## config.mk

```make
export PLATFORM = asap7
export DESIGN_NAME = fdiv
export DESIGN_NICKNAME = d
export VERILOG_FILES = /design/src/rtl/fdiv.sv
export SDC_FILE = /design/constraint.sdc
export NUM_CORES = 1
export LEC_CHECK = 0
export ABC_AREA = 1
export ABC_CLOCK_PERIOD_IN_PS = 483
export BUFFER_PORTS_ARGS = -buffer_cell BUFx4_ASAP7_75t_R
export CAP_MARGIN = 20
export CORE_ASPECT_RATIO = 2
export CORE_MARGIN = 0.5
export CORE_UTILIZATION = 25
export CORNER = TC
export DETAILED_ROUTE_END_ITERATION = 10
export GPL_TIMING_DRIVEN = 0
export HOLD_SLACK_MARGIN = 6.0
export SYNTH_ARGS = -nofsm -noshare
export SYNTH_HDL_FRONTEND = slang
export SYNTH_SLANG_ARGS = --single-unit
```

## constraint.sdc

```tcl
# times in ps, capacitances in fF
create_clock -name clk -period 483 [get_ports clk]
set_input_delay 24.15 -clock clk [delete_from_list [all_inputs] [get_ports clk]]
set_output_delay 24.15 -clock clk [all_outputs]
set_load 2 [all_outputs]
```

## src/rtl/fdiv.sv

```systemverilog
// fdiv: multi-cycle single-precision divider, y = x1 / x2.
// Restoring radix-2 mantissa division, one quotient bit per cycle, behind a
// start/ready/valid handshake. The number format matches the pipelined fmul:
// no NaN/Inf handling, truncation, flush-to-zero on underflow, and saturation
// to an infinity pattern on overflow or division by a zero/denormal divisor.
// Latency is fixed at 26 cycles from the accepting edge to valid, with no
// early exit for special operands.
module fdiv #(
  parameter int QBITS = 25
) (
  input  logic        clk,
  input  logic        rstn,
  input  logic        start,
  input  logic [31:0] x1,
  input  logic [31:0] x2,
  output logic        ready,
  output logic        valid,
  output logic [31:0] y
);

  // Only the 25-bit quotient (1 integer + 24 fraction bits) is supported.
  localparam logic [4:0] CNT_INIT = 5'(QBITS - 1);

  typedef enum logic [1:0] {
    IDLE = 2'd0,
    CALC = 2'd1,
    NORM = 2'd2
  } state_t;

  state_t      state_q,        state_d;
  logic        sign_q,         sign_d;
  logic [7:0]  exp1_q,         exp1_d;
  logic [7:0]  exp2_q,         exp2_d;
  logic [23:0] divisor_q,      divisor_d;
  logic [25:0] rem_q,          rem_d;
  logic [24:0] quot_q,         quot_d;
  logic [4:0]  cnt_q,          cnt_d;
  logic        divByZero_q,    divByZero_d;
  logic        dividendZero_q, dividendZero_d;
  logic        valid_q,        valid_d;
  logic [31:0] y_q,            y_d;

  logic [25:0]       divisorWide;
  logic [25:0]       remDiff;
  logic              remGeq;
  logic signed [9:0] expAdj;
  logic [22:0]       mantOut;
  logic [31:0]       result;

  // Trial subtraction for the current restoring-division step.
  always_comb begin
    divisorWide = {2'b00, divisor_q};
    remGeq      = (rem_q >= divisorWide);
    remDiff     = rem_q - divisorWide;
  end

  // Normalise the finished quotient and apply the special-case priority:
  // bad divisor, zero dividend, underflow, overflow, then the normal result.
  always_comb begin
    if (quot_q[24]) begin
      mantOut = quot_q[23:1];
      expAdj  = $signed({2'b00, exp1_q}) - $signed({2'b00, exp2_q}) + 10'sd127;
    end else begin
      mantOut = quot_q[22:0];
      expAdj  = $signed({2'b00, exp1_q}) - $signed({2'b00, exp2_q}) + 10'sd126;
    end

    if (divByZero_q) begin
      result = {sign_q, 8'hFF, 23'h0};
    end else if (dividendZero_q) begin
      result = {sign_q, 31'h0};
    end else if (expAdj <= 10'sd0) begin
      result = {sign_q, 31'h0};
    end else if (expAdj >= 10'sd255) begin
      result = {sign_q, 8'hFF, 23'h0};
    end else begin
      result = {sign_q, expAdj[7:0], mantOut};
    end
  end

  // Next-state logic: latch operands in IDLE, iterate in CALC, publish in NORM.
  always_comb begin
    state_d        = state_q;
    sign_d         = sign_q;
    exp1_d         = exp1_q;
    exp2_d         = exp2_q;
    divisor_d      = divisor_q;
    rem_d          = rem_q;
    quot_d         = quot_q;
    cnt_d          = cnt_q;
    divByZero_d    = divByZero_q;
    dividendZero_d = dividendZero_q;
    valid_d        = 1'b0;
    y_d            = y_q;

    case (state_q)
      IDLE: begin
        if (start) begin
          sign_d         = x1[31] ^ x2[31];
          exp1_d         = x1[30:23];
          exp2_d         = x2[30:23];
          divisor_d      = {1'b1, x2[22:0]};
          rem_d          = {2'b00, 1'b1, x1[22:0]};
          quot_d         = '0;
          cnt_d          = CNT_INIT;
          divByZero_d    = (x2[30:23] == 8'h00);
          dividendZero_d = (x1[30:23] == 8'h00);
          state_d        = CALC;
        end
      end

      CALC: begin
        if (remGeq) begin
          quot_d = {quot_q[23:0], 1'b1};
          rem_d  = {remDiff[24:0], 1'b0};
        end else begin
          quot_d = {quot_q[23:0], 1'b0};
          rem_d  = {rem_q[24:0], 1'b0};
        end
        if (cnt_q == 5'd0) begin
          state_d = NORM;
        end else begin
          cnt_d = cnt_q - 5'd1;
        end
      end

      NORM: begin
        y_d     = result;
        valid_d = 1'b1;
        state_d = IDLE;
      end

      default: begin
        state_d = IDLE;
      end
    endcase
  end

  // State and datapath registers; reset discards any in-flight division.
  always_ff @(posedge clk or negedge rstn) begin
    if (!rstn) begin
      state_q        <= IDLE;
      sign_q         <= 1'b0;
      exp1_q         <= 8'h00;
      exp2_q         <= 8'h00;
      divisor_q      <= 24'h0;
      rem_q          <= 26'h0;
      quot_q         <= 25'h0;
      cnt_q          <= 5'd0;
      divByZero_q    <= 1'b0;
      dividendZero_q <= 1'b0;
      valid_q        <= 1'b0;
      y_q            <= 32'h0;
    end else begin
      state_q        <= state_d;
      sign_q         <= sign_d;
      exp1_q         <= exp1_d;
      exp2_q         <= exp2_d;
      divisor_q      <= divisor_d;
      rem_q          <= rem_d;
      quot_q         <= quot_d;
      cnt_q          <= cnt_d;
      divByZero_q    <= divByZero_d;
      dividendZero_q <= dividendZero_d;
      valid_q        <= valid_d;
      y_q            <= y_d;
    end
  end

  assign ready = (state_q == IDLE);
  assign valid = valid_q;
  assign y     = y_q;

endmodule

```

==> metrics.yaml, run 1 <==
run_status: "completed"
die_w_um: 17.38
worstPathCellList: "INVx6 -> FAx1 -> INVx1 -> AOI21x1 -> NAND2x2 -> AOI21x1 -> NAND2x2 -> NOR2x2 -> AOI21x1 -> OAI21x1 -> AOI21x1 -> NAND2x2 -> BUFx6f -> OAI21x1"
critical_path_required_ps: 538
m3_usage: 0.1111
final_cells: 1680
drive_gt1_frac: 0.3442
clkLatencyLatePin_ps: 80
cts-buffers-inserted: 17
avgRoutedWirePerCell_um: 1.656
synthesis.instances: 1024
power.density_mw_per_mm2: 17990
setup_viol_count_final: 0
fp.coreArea_um2: 532.8
initial_cell_density_of_the_core: 0.2518
crit_path_max_incr_delay_ps: 92
boundaryPins: 101
yosys_warnings: 1
critPathCaptureType: "flip-flop"
ys_seq_elements: 134
holdWs_ps: 8.571
grt_pass1_wl_um: 4508
drt-initial-drc-count: 151
fin_crit_ps: 459.3
post-route-drc-count: 0
grt_start_max_net_pins: 59
clkTransAtPathRegs_ps: 14
placedCellCount: 1501
worst_slew_pin_tran_ps: 166.0
grt-ovfl-total: 0
finalNetCount: 1494
crit_path_frequent_cell: "AOI21x1_ASAP7_75t_R"
buffer_ports.inserted: 100
crit_slowest_cell: "DFFASRHQNx1_ASAP7_75t_R"
multi_input_comb_area_um2: 72.36
hp-class: "in -> reg"
rsz_0062_raised_after_global_routing: "no"
vdd_ir_drop_max_v: 0.005287
setup.worst_path.start_class: "flip-flop"
cap_violations: 0
globalRoute.busiestLayer: "M2"
synth_area_per_cell_um2: 0.1310
clock_sinks: 134
layout_common_cells: "BUFx2_ASAP7_75t_R, INVx1_ASAP7_75t_R, DFFASRHQNx1_ASAP7_75t_R, TIEHIx1_ASAP7_75t_R, NOR2x1_ASAP7_75t_R"
nFillCells: 2586
h-tree-depth: 4
synthDistinctLibCells: 37
design_power_total_uw: 3161
use_m4: 0.01350
critPathKind: "reg -> reg"
drv_slew: 0
final_common_cell: "BUFx2_ASAP7_75t_R"
max_clock_freq_mhz: 2177
total_leakage_power_uw: 0.1301
ant_nets: 0
postLayoutCoreUtil: 0.3299
placementRows: 121
layout-area-overhead-vs-synth_pct: 30.98
grt_util_all_layers: 0.05936
netlist_area_um2: 134.2
footprint_of_the_flip_flops_and_latches_um2: 50.80
post-route-cell-area_um2: 175.7
largest_fanout_on_the_critical_path: 10
maxSlewHeadroom: 0.4813
cts-root-to-sink-buffers: 2
synth_sequential_area_ratio: 0.3786
route.vias.total: 9803
die_y_um: 33.76
finalCritPeriodShare: 0.9510
clock-skew-final_ps: 8.368
die-area_um2: 586.8
dp_hpwl_um: 2095
cp_data_arrival_time_ps: 514
dpl_cell_area_um2: 158.1
clock-root-buffer: "BUFx8_ASAP7_75t_R"
totalWireLength_um: 2782
insertedDiodeCount: 0
use_m2: 0.1539
route.detailed.vias_per_inst: 5.835
drtPass1Iterations: 4
cts_tree: "done"
timing_hold_violations_final: 0
grt_pass1_vias: 9153
gp_congestion: 0.5343
-- stage by stage --
step                      TNS [ps]  setup WS (ps)
after floorplan                  0          27.11
after global placement      -243.8         -13.13
after detailed placement    -288.5         -16.32
after CTS                        0          21.13
after global routing             0         0.9047
final                            0          23.68
-- final cells by class --
cell class                      instances  area share
Tap cell                              242     0.04015
Sequential cell                       134      0.2890
Timing Repair Buffer                  249      0.1243
Multi-Input combinational cell        681      0.4117
Clock buffer                           22     0.03401
Inverter                              163     0.04156
Tie cell                              134     0.03335
Clock inverter                         10    0.004978
Buffer                                 45     0.02091
-- path summary, 6_finish.rpt --
check,startpoint,to,slack [ps],cells past startpoint
worst min register to register,cnt_q[3],cnt_q[3],57,1
worst min-delay path,x1[25],exp1_q[2],9,4
min in group asynchronous,rstn,divisor_q[6],16,5
worst max-delay path,exp1_q[1],y[19],24,14
max in group asynchronous,rstn,y[0],363,6
worst max register to register,exp1_q[1],y[19],24,14
-- metal layers --
layer,vias to the layer above,share of wire,wire length [µm]
M2,5445,0.46,1269
M6,0,0,0
M1,3973,-,-
M4,30,0.063,174
M5,0,0.014,39
M7,-,0,0
M3,355,0.47,1298
-- synthesized netlist by cell type (all sizes together) --
cell type	instances	area, µm²
AND3	9	0.8019
TIEHI	1	0.04374
AO32	25	2.916
AOI221	1	0.2041
OR5	1	0.1166
NOR2	104	9.215
MAJ	2	0.2624
NAND2	98	8.923
BUF	45	3.674
AOI21	71	8.281
NOR3	1	0.1604
OR2	1	0.08748
OR3	18	1.575
FA	2	0.4082
XOR2	35	5.613
AO21	89	7.786
AOI22	4	0.5832
OAI21	91	10.61
OAI22	3	0.4374
AND2	44	3.907
OR4	3	0.3062
OA21	41	4.184
DFFASRHQN	134	50.80
NAND3	4	0.6415
INV	163	7.305
AO22	4	0.5249
XNOR2	30	4.811
-- kinds of logic after synthesis --
group | synth area share
adders and majority gates | 0.004998
AOI/OAI and AO/OA | 0.2648
and+or+nand+nor | 0.1918
DFF | 0.3786
other | 0.0003260
xor gates and xnor gates | 0.07769
buffers and inverters | 0.08182
-- what timing repair did --
item / 4_1_cts / 5_1_grt
resized for setup: 0 / 0
setup buffers: 1 / 2
hold endpoints to repair: 96 / 2
hold buffers: 142 / 2
endpoints found under the setup margin: 20 / 20
-- worst max-delay path: cells and delay by family (launching register included) --
| family | cells | cell delay, ps |
|---|---|---|
| fa+ha+maj | 1 | 59 |
| buf+inv | 3 | 67 |
| simple gates | 4 | 85 |
| flops | 1 | 92 |
| compound gates | 6 | 124 |
-- registers in the layout, indices dropped and copies added (netlist names) --
| register | cells |
|---|---|
| y | 32 |
| rem_q | 26 |
| quot_q | 25 |
| divisor_q | 24 |
| exp1_q | 8 |
| exp2_q | 8 |
| cnt_q | 5 |
| state_q | 2 |
| divByZero_q | 1 |
| dividendZero_q | 1 |
| sign_q | 1 |
| valid | 1 |
-- where the power goes --
group / internal [µW] / switching (µW) / leakage, µW
Clock: 268 / 160 / 0.0103
Sequential: 466 / 126 / 0.0222
Combinational: 996 / 1150 / 0.0976
Total: 1730 / 1430 / 0.130
No activity file was read; power rests on OpenSTA's default activity.
==> inputs of run 2 (changes only) <==
- CTS_BUF_LIST: not set -> BUFx4_ASAP7_75t_R
==> run 2 against run 1 <==
Net effect: first-iteration DRC count down 16%; sequential share of layout area up 0.44 points; power down 6.3%; routed wire length down 0.14%; core utilization down 0.49 points; final area down 1.5%; sequential power about the same; final cell count up 1.0%; critical path depth unchanged; worst hold slack better by 3.0 ps; critical path type unchanged; largest power group unchanged.
==> metrics.yaml, run 2 (same netlist as run 1, synthesis figures left out) <==
route.detailed.vias_per_inst: 5.806
initial_cell_density_of_the_core: 0.2518
critical_path_required_ps: 539
clock-root-buffer: "BUFx4_ASAP7_75t_R"
maxSlewHeadroom: 0.4982
fin_ws_ps: 26.51
dp_hpwl_um: 2095
placement.setup.worst_slack_ps: -16.32
swShare: 0.4747
insertedDiodeCount: 0
drt-initial-drc-count: 127
max_clock_freq_mhz: 2191
m4RoutedLength_um: 176
route.vias.total: 9852
run_status: "completed"
total_leakage_power_uw: 0.1245
final_common_cell: "BUFx2_ASAP7_75t_R"
cap_violations: 0
gp_congestion: 0.5343
power.density_mw_per_mm2: 17110
finalNetCount: 1511
fin_crit_ps: 456.5
grt_util_all_layers: 0.05931
rsz_0062_raised_after_global_routing: "no"
placementRows: 121
ant_nets: 0
layout_common_cells: "BUFx2_ASAP7_75t_R, INVx1_ASAP7_75t_R, DFFASRHQNx1_ASAP7_75t_R, TIEHIx1_ASAP7_75t_R, BUFx4_ASAP7_75t_R"
clock_power_share: 0.072
cp_data_arrival_time_ps: 513
worst-r2r-setup-slack_ps: 27
h-tree-depth: 4
clkTransAtPathRegs_ps: 26
totalWireLength_um: 2778
boundaryPins: 101
worst_slew_pin_tran_ps: 160.6
ctsResizeCount: 0
worstPathCellList: "INVx1 -> NOR2x1 -> FAx1 -> NAND2x1 -> AOI21x1 -> AOI21x1 -> NOR2x1 -> OAI21x1 -> OAI21x1 -> AOI21x1 -> BUFx2 -> NAND2x1 -> OA21x2 -> AOI21x1"
die-area_um2: 586.8
fp.coreArea_um2: 532.8
drv_slew: 0
pwr-share-seq: 0.199
crit_path_frequent_cell: "AOI21x1_ASAP7_75t_R"
grt_pass1_vias: 9248
logic_gate_share_of_total_power: 0.729
holdWs_ps: 11.62
clock-skew-final_ps: 6.216
finalCritPeriodShare: 0.9451
crit_path_max_incr_delay_ps: 77
die_w_um: 17.38
drtPass1Iterations: 4
cts-buffers-inserted: 17
timing_hold_violations_final: 0
grt-ovfl-total: 0
postLayoutCoreUtil: 0.3249
grt_start_max_net_pins: 59
clock_sinks: 134
clkLatencyLatePin_ps: 79
largest_fanout_on_the_critical_path: 10
post-route-drc-count: 0
highest_signal_layer: "M5"
setup_viol_count_final: 0
hp-class: "in -> reg"
vdd_ir_drop_max_v: 0.004750
drive_gt1_frac: 0.3519
design_power_total_uw: 2962
wire_length_the_detailed_router_placed_on_m2_um: 1262
crit_slowest_cell: "DFFASRHQNx1_ASAP7_75t_R"
die_y_um: 33.76
buffer_ports.inserted: 100
avgRoutedWirePerCell_um: 1.637
setup.worst_path.start_class: "flip-flop"
grt_pass1_wl_um: 4510
critPathKind: "reg -> reg"
power.internal_uw: 1556
m3_length_um: 1302
critPathCaptureType: "flip-flop"
layout-area-overhead-vs-synth_pct: 29.02
net-switching-power_uw: 1406
largest_register_ffs: 32
cts_tree: "done"
cts-root-to-sink-buffers: 2
run 2: cell count changes in the layout (fill, tap and decap cells not counted):
cell / before / now
BUFx16f_ASAP7_75t_R: 16 / 0
BUFx2_ASAP7_75t_R: 182 / 197
BUFx4_ASAP7_75t_R: 100 / 119
BUFx8_ASAP7_75t_R: 5 / 1
INVx2_ASAP7_75t_R: 5 / 8
run 2: power groups by stage:
stage / registers, µW / clock network [µW] / logic (µW)
final: 589 / 213 / 2160
after global routing: 601 / 227 / 2280
after CTS: 591 / 218 / 2170
after detailed placement: 599 / 0 / 2080
after global placement: 598 / 0 / 2080
after floorplan: 581 / 0 / 1880
run 2: area by class of cell:
type                    count  area [µm²]
inverters                 163       7.305
fillers                  2622       359.7
clock buffers              19       1.939
repair buffers            266       23.08
clock inverters            13       1.050
plain buffers              45       3.674
well taps                 242       7.057
multi-input cells         681       72.36
flip-flops and latches    134       50.80
tie cells                 134       5.861
run 2: path summary, 6_finish.rpt:
| path | start | endpoint | cells past startpoint |
|---|---|---|---|
| setup / recovery | rem_q[0] | rem_q[20] | 14 |
| setup reg to reg | rem_q[0] | rem_q[20] | 14 |
| hold reg to reg | cnt_q[3] | cnt_q[3] | 1 |
| max in group asynchronous | rstn | quot_q[5] | 6 |
| hold / removal | x2[26] | divByZero_q | 5 |
| min in group asynchronous | rstn | divisor_q[6] | 5 |
run 2: through the flow:
| step | std cells | setup TNS (ps) | cell area [µm²] |
|---|---|---|---|
| finish | 1697 | 0 | 173.1 |
| global route | 1697 | 0 | 173.1 |
| CTS | 1693 | 0 | 172.8 |
| detailed placement | 1501 | -288.5 | 158.1 |
| global placement | 1499 | -243.8 | 157.3 |
| floorplan | 1157 | 0 | 140.0 |
run 2: repair_timing:
item | 4_1_cts | 5_1_grt
setup buffers | 1 | 2
hold buffers | 159 | 2
setup endpoints to repair | 20 | 12
gates cloned | 0 | 0
pin swaps | 0 | 0
endpoints found under the hold margin | 98 | 2
run 2: worst max-delay path, delay by kind of cell, from the launching register on:
kind	cells	cell delay, ps
AO/OA/AOI/OAI	7	152
adder cells (fa/ha/maj)	1	40
buffers and inverters	2	72
flip-flops	1	77
AND/OR/NAND/NOR	4	88
run 2: metal layers:
layer	vias up	GRT usage
M1	4007	-
M2	5450	0.1535
M3	367	0.1119
M4	28	0.01290
M5	0	0.01288
M6	0	0
M7	-	0
==> inputs of run 3 (changes only) <==
- ABC_CLOCK_PERIOD_IN_PS: 483 -> 370
- clock period: 483 -> 370 ps (I/O delays scaled with it)
==> run 3 against run 2 <==
Net effect: the flow now finishes with violations (setup timing); first-iteration DRC count down 4.7%; critical path depth did not move; non-clock buffer count up 64; sequential share of layout area decreased by 1.4 points; global-route usage rose by 0.11 points; sequential cell count stayed put; core utilization is 1.6 points higher; die area unchanged; final cell count increased by 3.8%.
==> metrics.yaml, run 3 (same netlist as run 1, synthesis figures left out) <==
run_status: "finished, violations left"
violations: "setup timing"
avgRoutedWirePerCell_um: 1.630
die-area_um2: 586.8
route.detailed.vias_per_inst: 5.802
fin_crit_ps: 407.5
h-tree-depth: 4
largest_register_ffs: 32
drv_slew: 0
cp_data_arrival_time_ps: 466
layout_common_cells: "BUFx2_ASAP7_75t_R, INVx1_ASAP7_75t_R, DFFASRHQNx1_ASAP7_75t_R, TIEHIx1_ASAP7_75t_R, BUFx4_ASAP7_75t_R"
setup.worst_path.start_class: "flip-flop"
totalWireLength_um: 2870
fin_ws_ps: -37.53
grt_pass1_wl_um: 4597
fp.coreArea_um2: 532.8
largest_fanout_on_the_critical_path: 5
placementRows: 121
buffer_ports.inserted: 100
drtPass1Iterations: 3
hp-class: "in -> reg"
setup_viol_count_final: 50
layout-area-overhead-vs-synth_pct: 35.41
die_y_um: 33.76
critPathKind: "reg -> reg"
timing_hold_violations_final: 0
route.vias.total: 10220
grt_start_max_net_pins: 59
clock_sinks: 134
die_w_um: 17.38
finalNetCount: 1575
placedCellCount: 1501
insertedDiodeCount: 0
grt-ovfl-total: 0
initial_cell_density_of_the_core: 0.2518
grt_pass1_vias: 9458
critical_path_required_ps: 429
clock-root-buffer: "BUFx4_ASAP7_75t_R"
gp_congestion: 0.5349
cap_violations: 0
dp_hpwl_um: 2081
post-route-drc-count: 0
max_clock_freq_mhz: 2454
maxSlewHeadroom: 0.6450
drive_gt1_frac: 0.3917
cts_tree: "done"
drt-initial-drc-count: 121
grt_util_all_layers: 0.06038
worst_slew_pin_tran_ps: 113.6
critPathCaptureType: "flip-flop"
clkLatencyLatePin_ps: 79
finalCritPeriodShare: 1.101
clkTransAtPathRegs_ps: 27
boundaryPins: 101
cts-root-to-sink-buffers: 2
rsz_0062_raised_after_global_routing: "yes"
final_cells: 1761
clock-skew-final_ps: 6.629
final_common_cell: "BUFx2_ASAP7_75t_R"
ant_nets: 0
cts-buffers-inserted: 17
-- run 3: area by class of cell --
| cell class | instances | area, µm² |
|---|---|---|
| repair buffers | 330 | 29.31 |
| tie cells | 134 | 5.861 |
| flip-flops and latches | 134 | 50.80 |
| multi-input cells | 681 | 73.40 |
| fillers | 2626 | 351.1 |
| clock buffers | 18 | 1.837 |
| well taps | 242 | 7.057 |
| plain buffers | 45 | 4.432 |
| inverters | 163 | 7.348 |
| clock inverters | 14 | 1.662 |
-- run 3: worst paths after layout --
| kind | endpoint | from | slack (ps) | cells after the start |
|---|---|---|---|---|
| max in group asynchronous | exp2_q[4] | rstn | 248 | 7 |
| hold reg to reg | cnt_q[3] | cnt_q[3] | 56 | 1 |
| setup / recovery | y[20] | exp2_q[0] | -38 | 14 |
| hold / removal | rem_q[7] | x1[7] | 8 | 5 |
| min in group asynchronous | divisor_q[4] | rstn | 20 | 6 |
| setup reg to reg | y[20] | exp2_q[0] | -38 | 14 |
-- run 3: metrics by stage --
stage          area [µm²]  TNS, ps  setup WS [ps]  hold slack (ps)  utilization
2_1_floorplan       140.3    -2816         -80.65           -2.663            -
3_3_place_gp        157.6    -5011         -118.7            50.61       0.2957
3_5_place_dp        158.4    -5052         -119.6            32.55       0.2974
4_1_cts             179.7    -1487         -41.97            6.036       0.3372
5_1_grt             181.7    -1965         -53.32            6.179       0.3410
6_report            181.7    -1233         -37.53            8.352       0.3410
-- run 3: per-layer routing --
layer,vias to the layer above,global-route usage,wire [µm]
M7,-,0,0
M6,0,0,0
M5,0,0.01201,34
M4,26,0.01363,196
M3,395,0.1151,1356
M2,5662,0.1554,1281
M1,4135,-,-
-- run 3: critical path, cell delays in order (launching register included) --
cell and delay [ps]:
DFFASRHQNx1_ASAP7_75t_R 69, INVx2_ASAP7_75t_R 17, NAND2x2_ASAP7_75t_R 12, FAx1_ASAP7_75t_R 28
INVx1_ASAP7_75t_R 23, XOR2x2_ASAP7_75t_R 43, NAND2x2_ASAP7_75t_R 11, AOI21x1_ASAP7_75t_R 22
NAND2x2_ASAP7_75t_R 16, NOR2x2_ASAP7_75t_R 21, AND3x4_ASAP7_75t_R 35, OA21x2_ASAP7_75t_R 27
NAND2x2_ASAP7_75t_R 19, BUFx6f_ASAP7_75t_R 27, OAI21x1_ASAP7_75t_R 12
-- run 3: timing repair --
action | CTS | global route
hold buffers | 176 | 2
hold endpoints to repair | 141 | 4
gates cloned | 7 | 0
resized for setup | 32 | 14
setup buffers | 31 | 14
pin swaps | 22 | 17
endpoints found under the setup margin | 57 | 56
Power of run 3 is not shown: default switching activity piles up to over one toggle a cycle in this logic, so the estimate is an artifact.
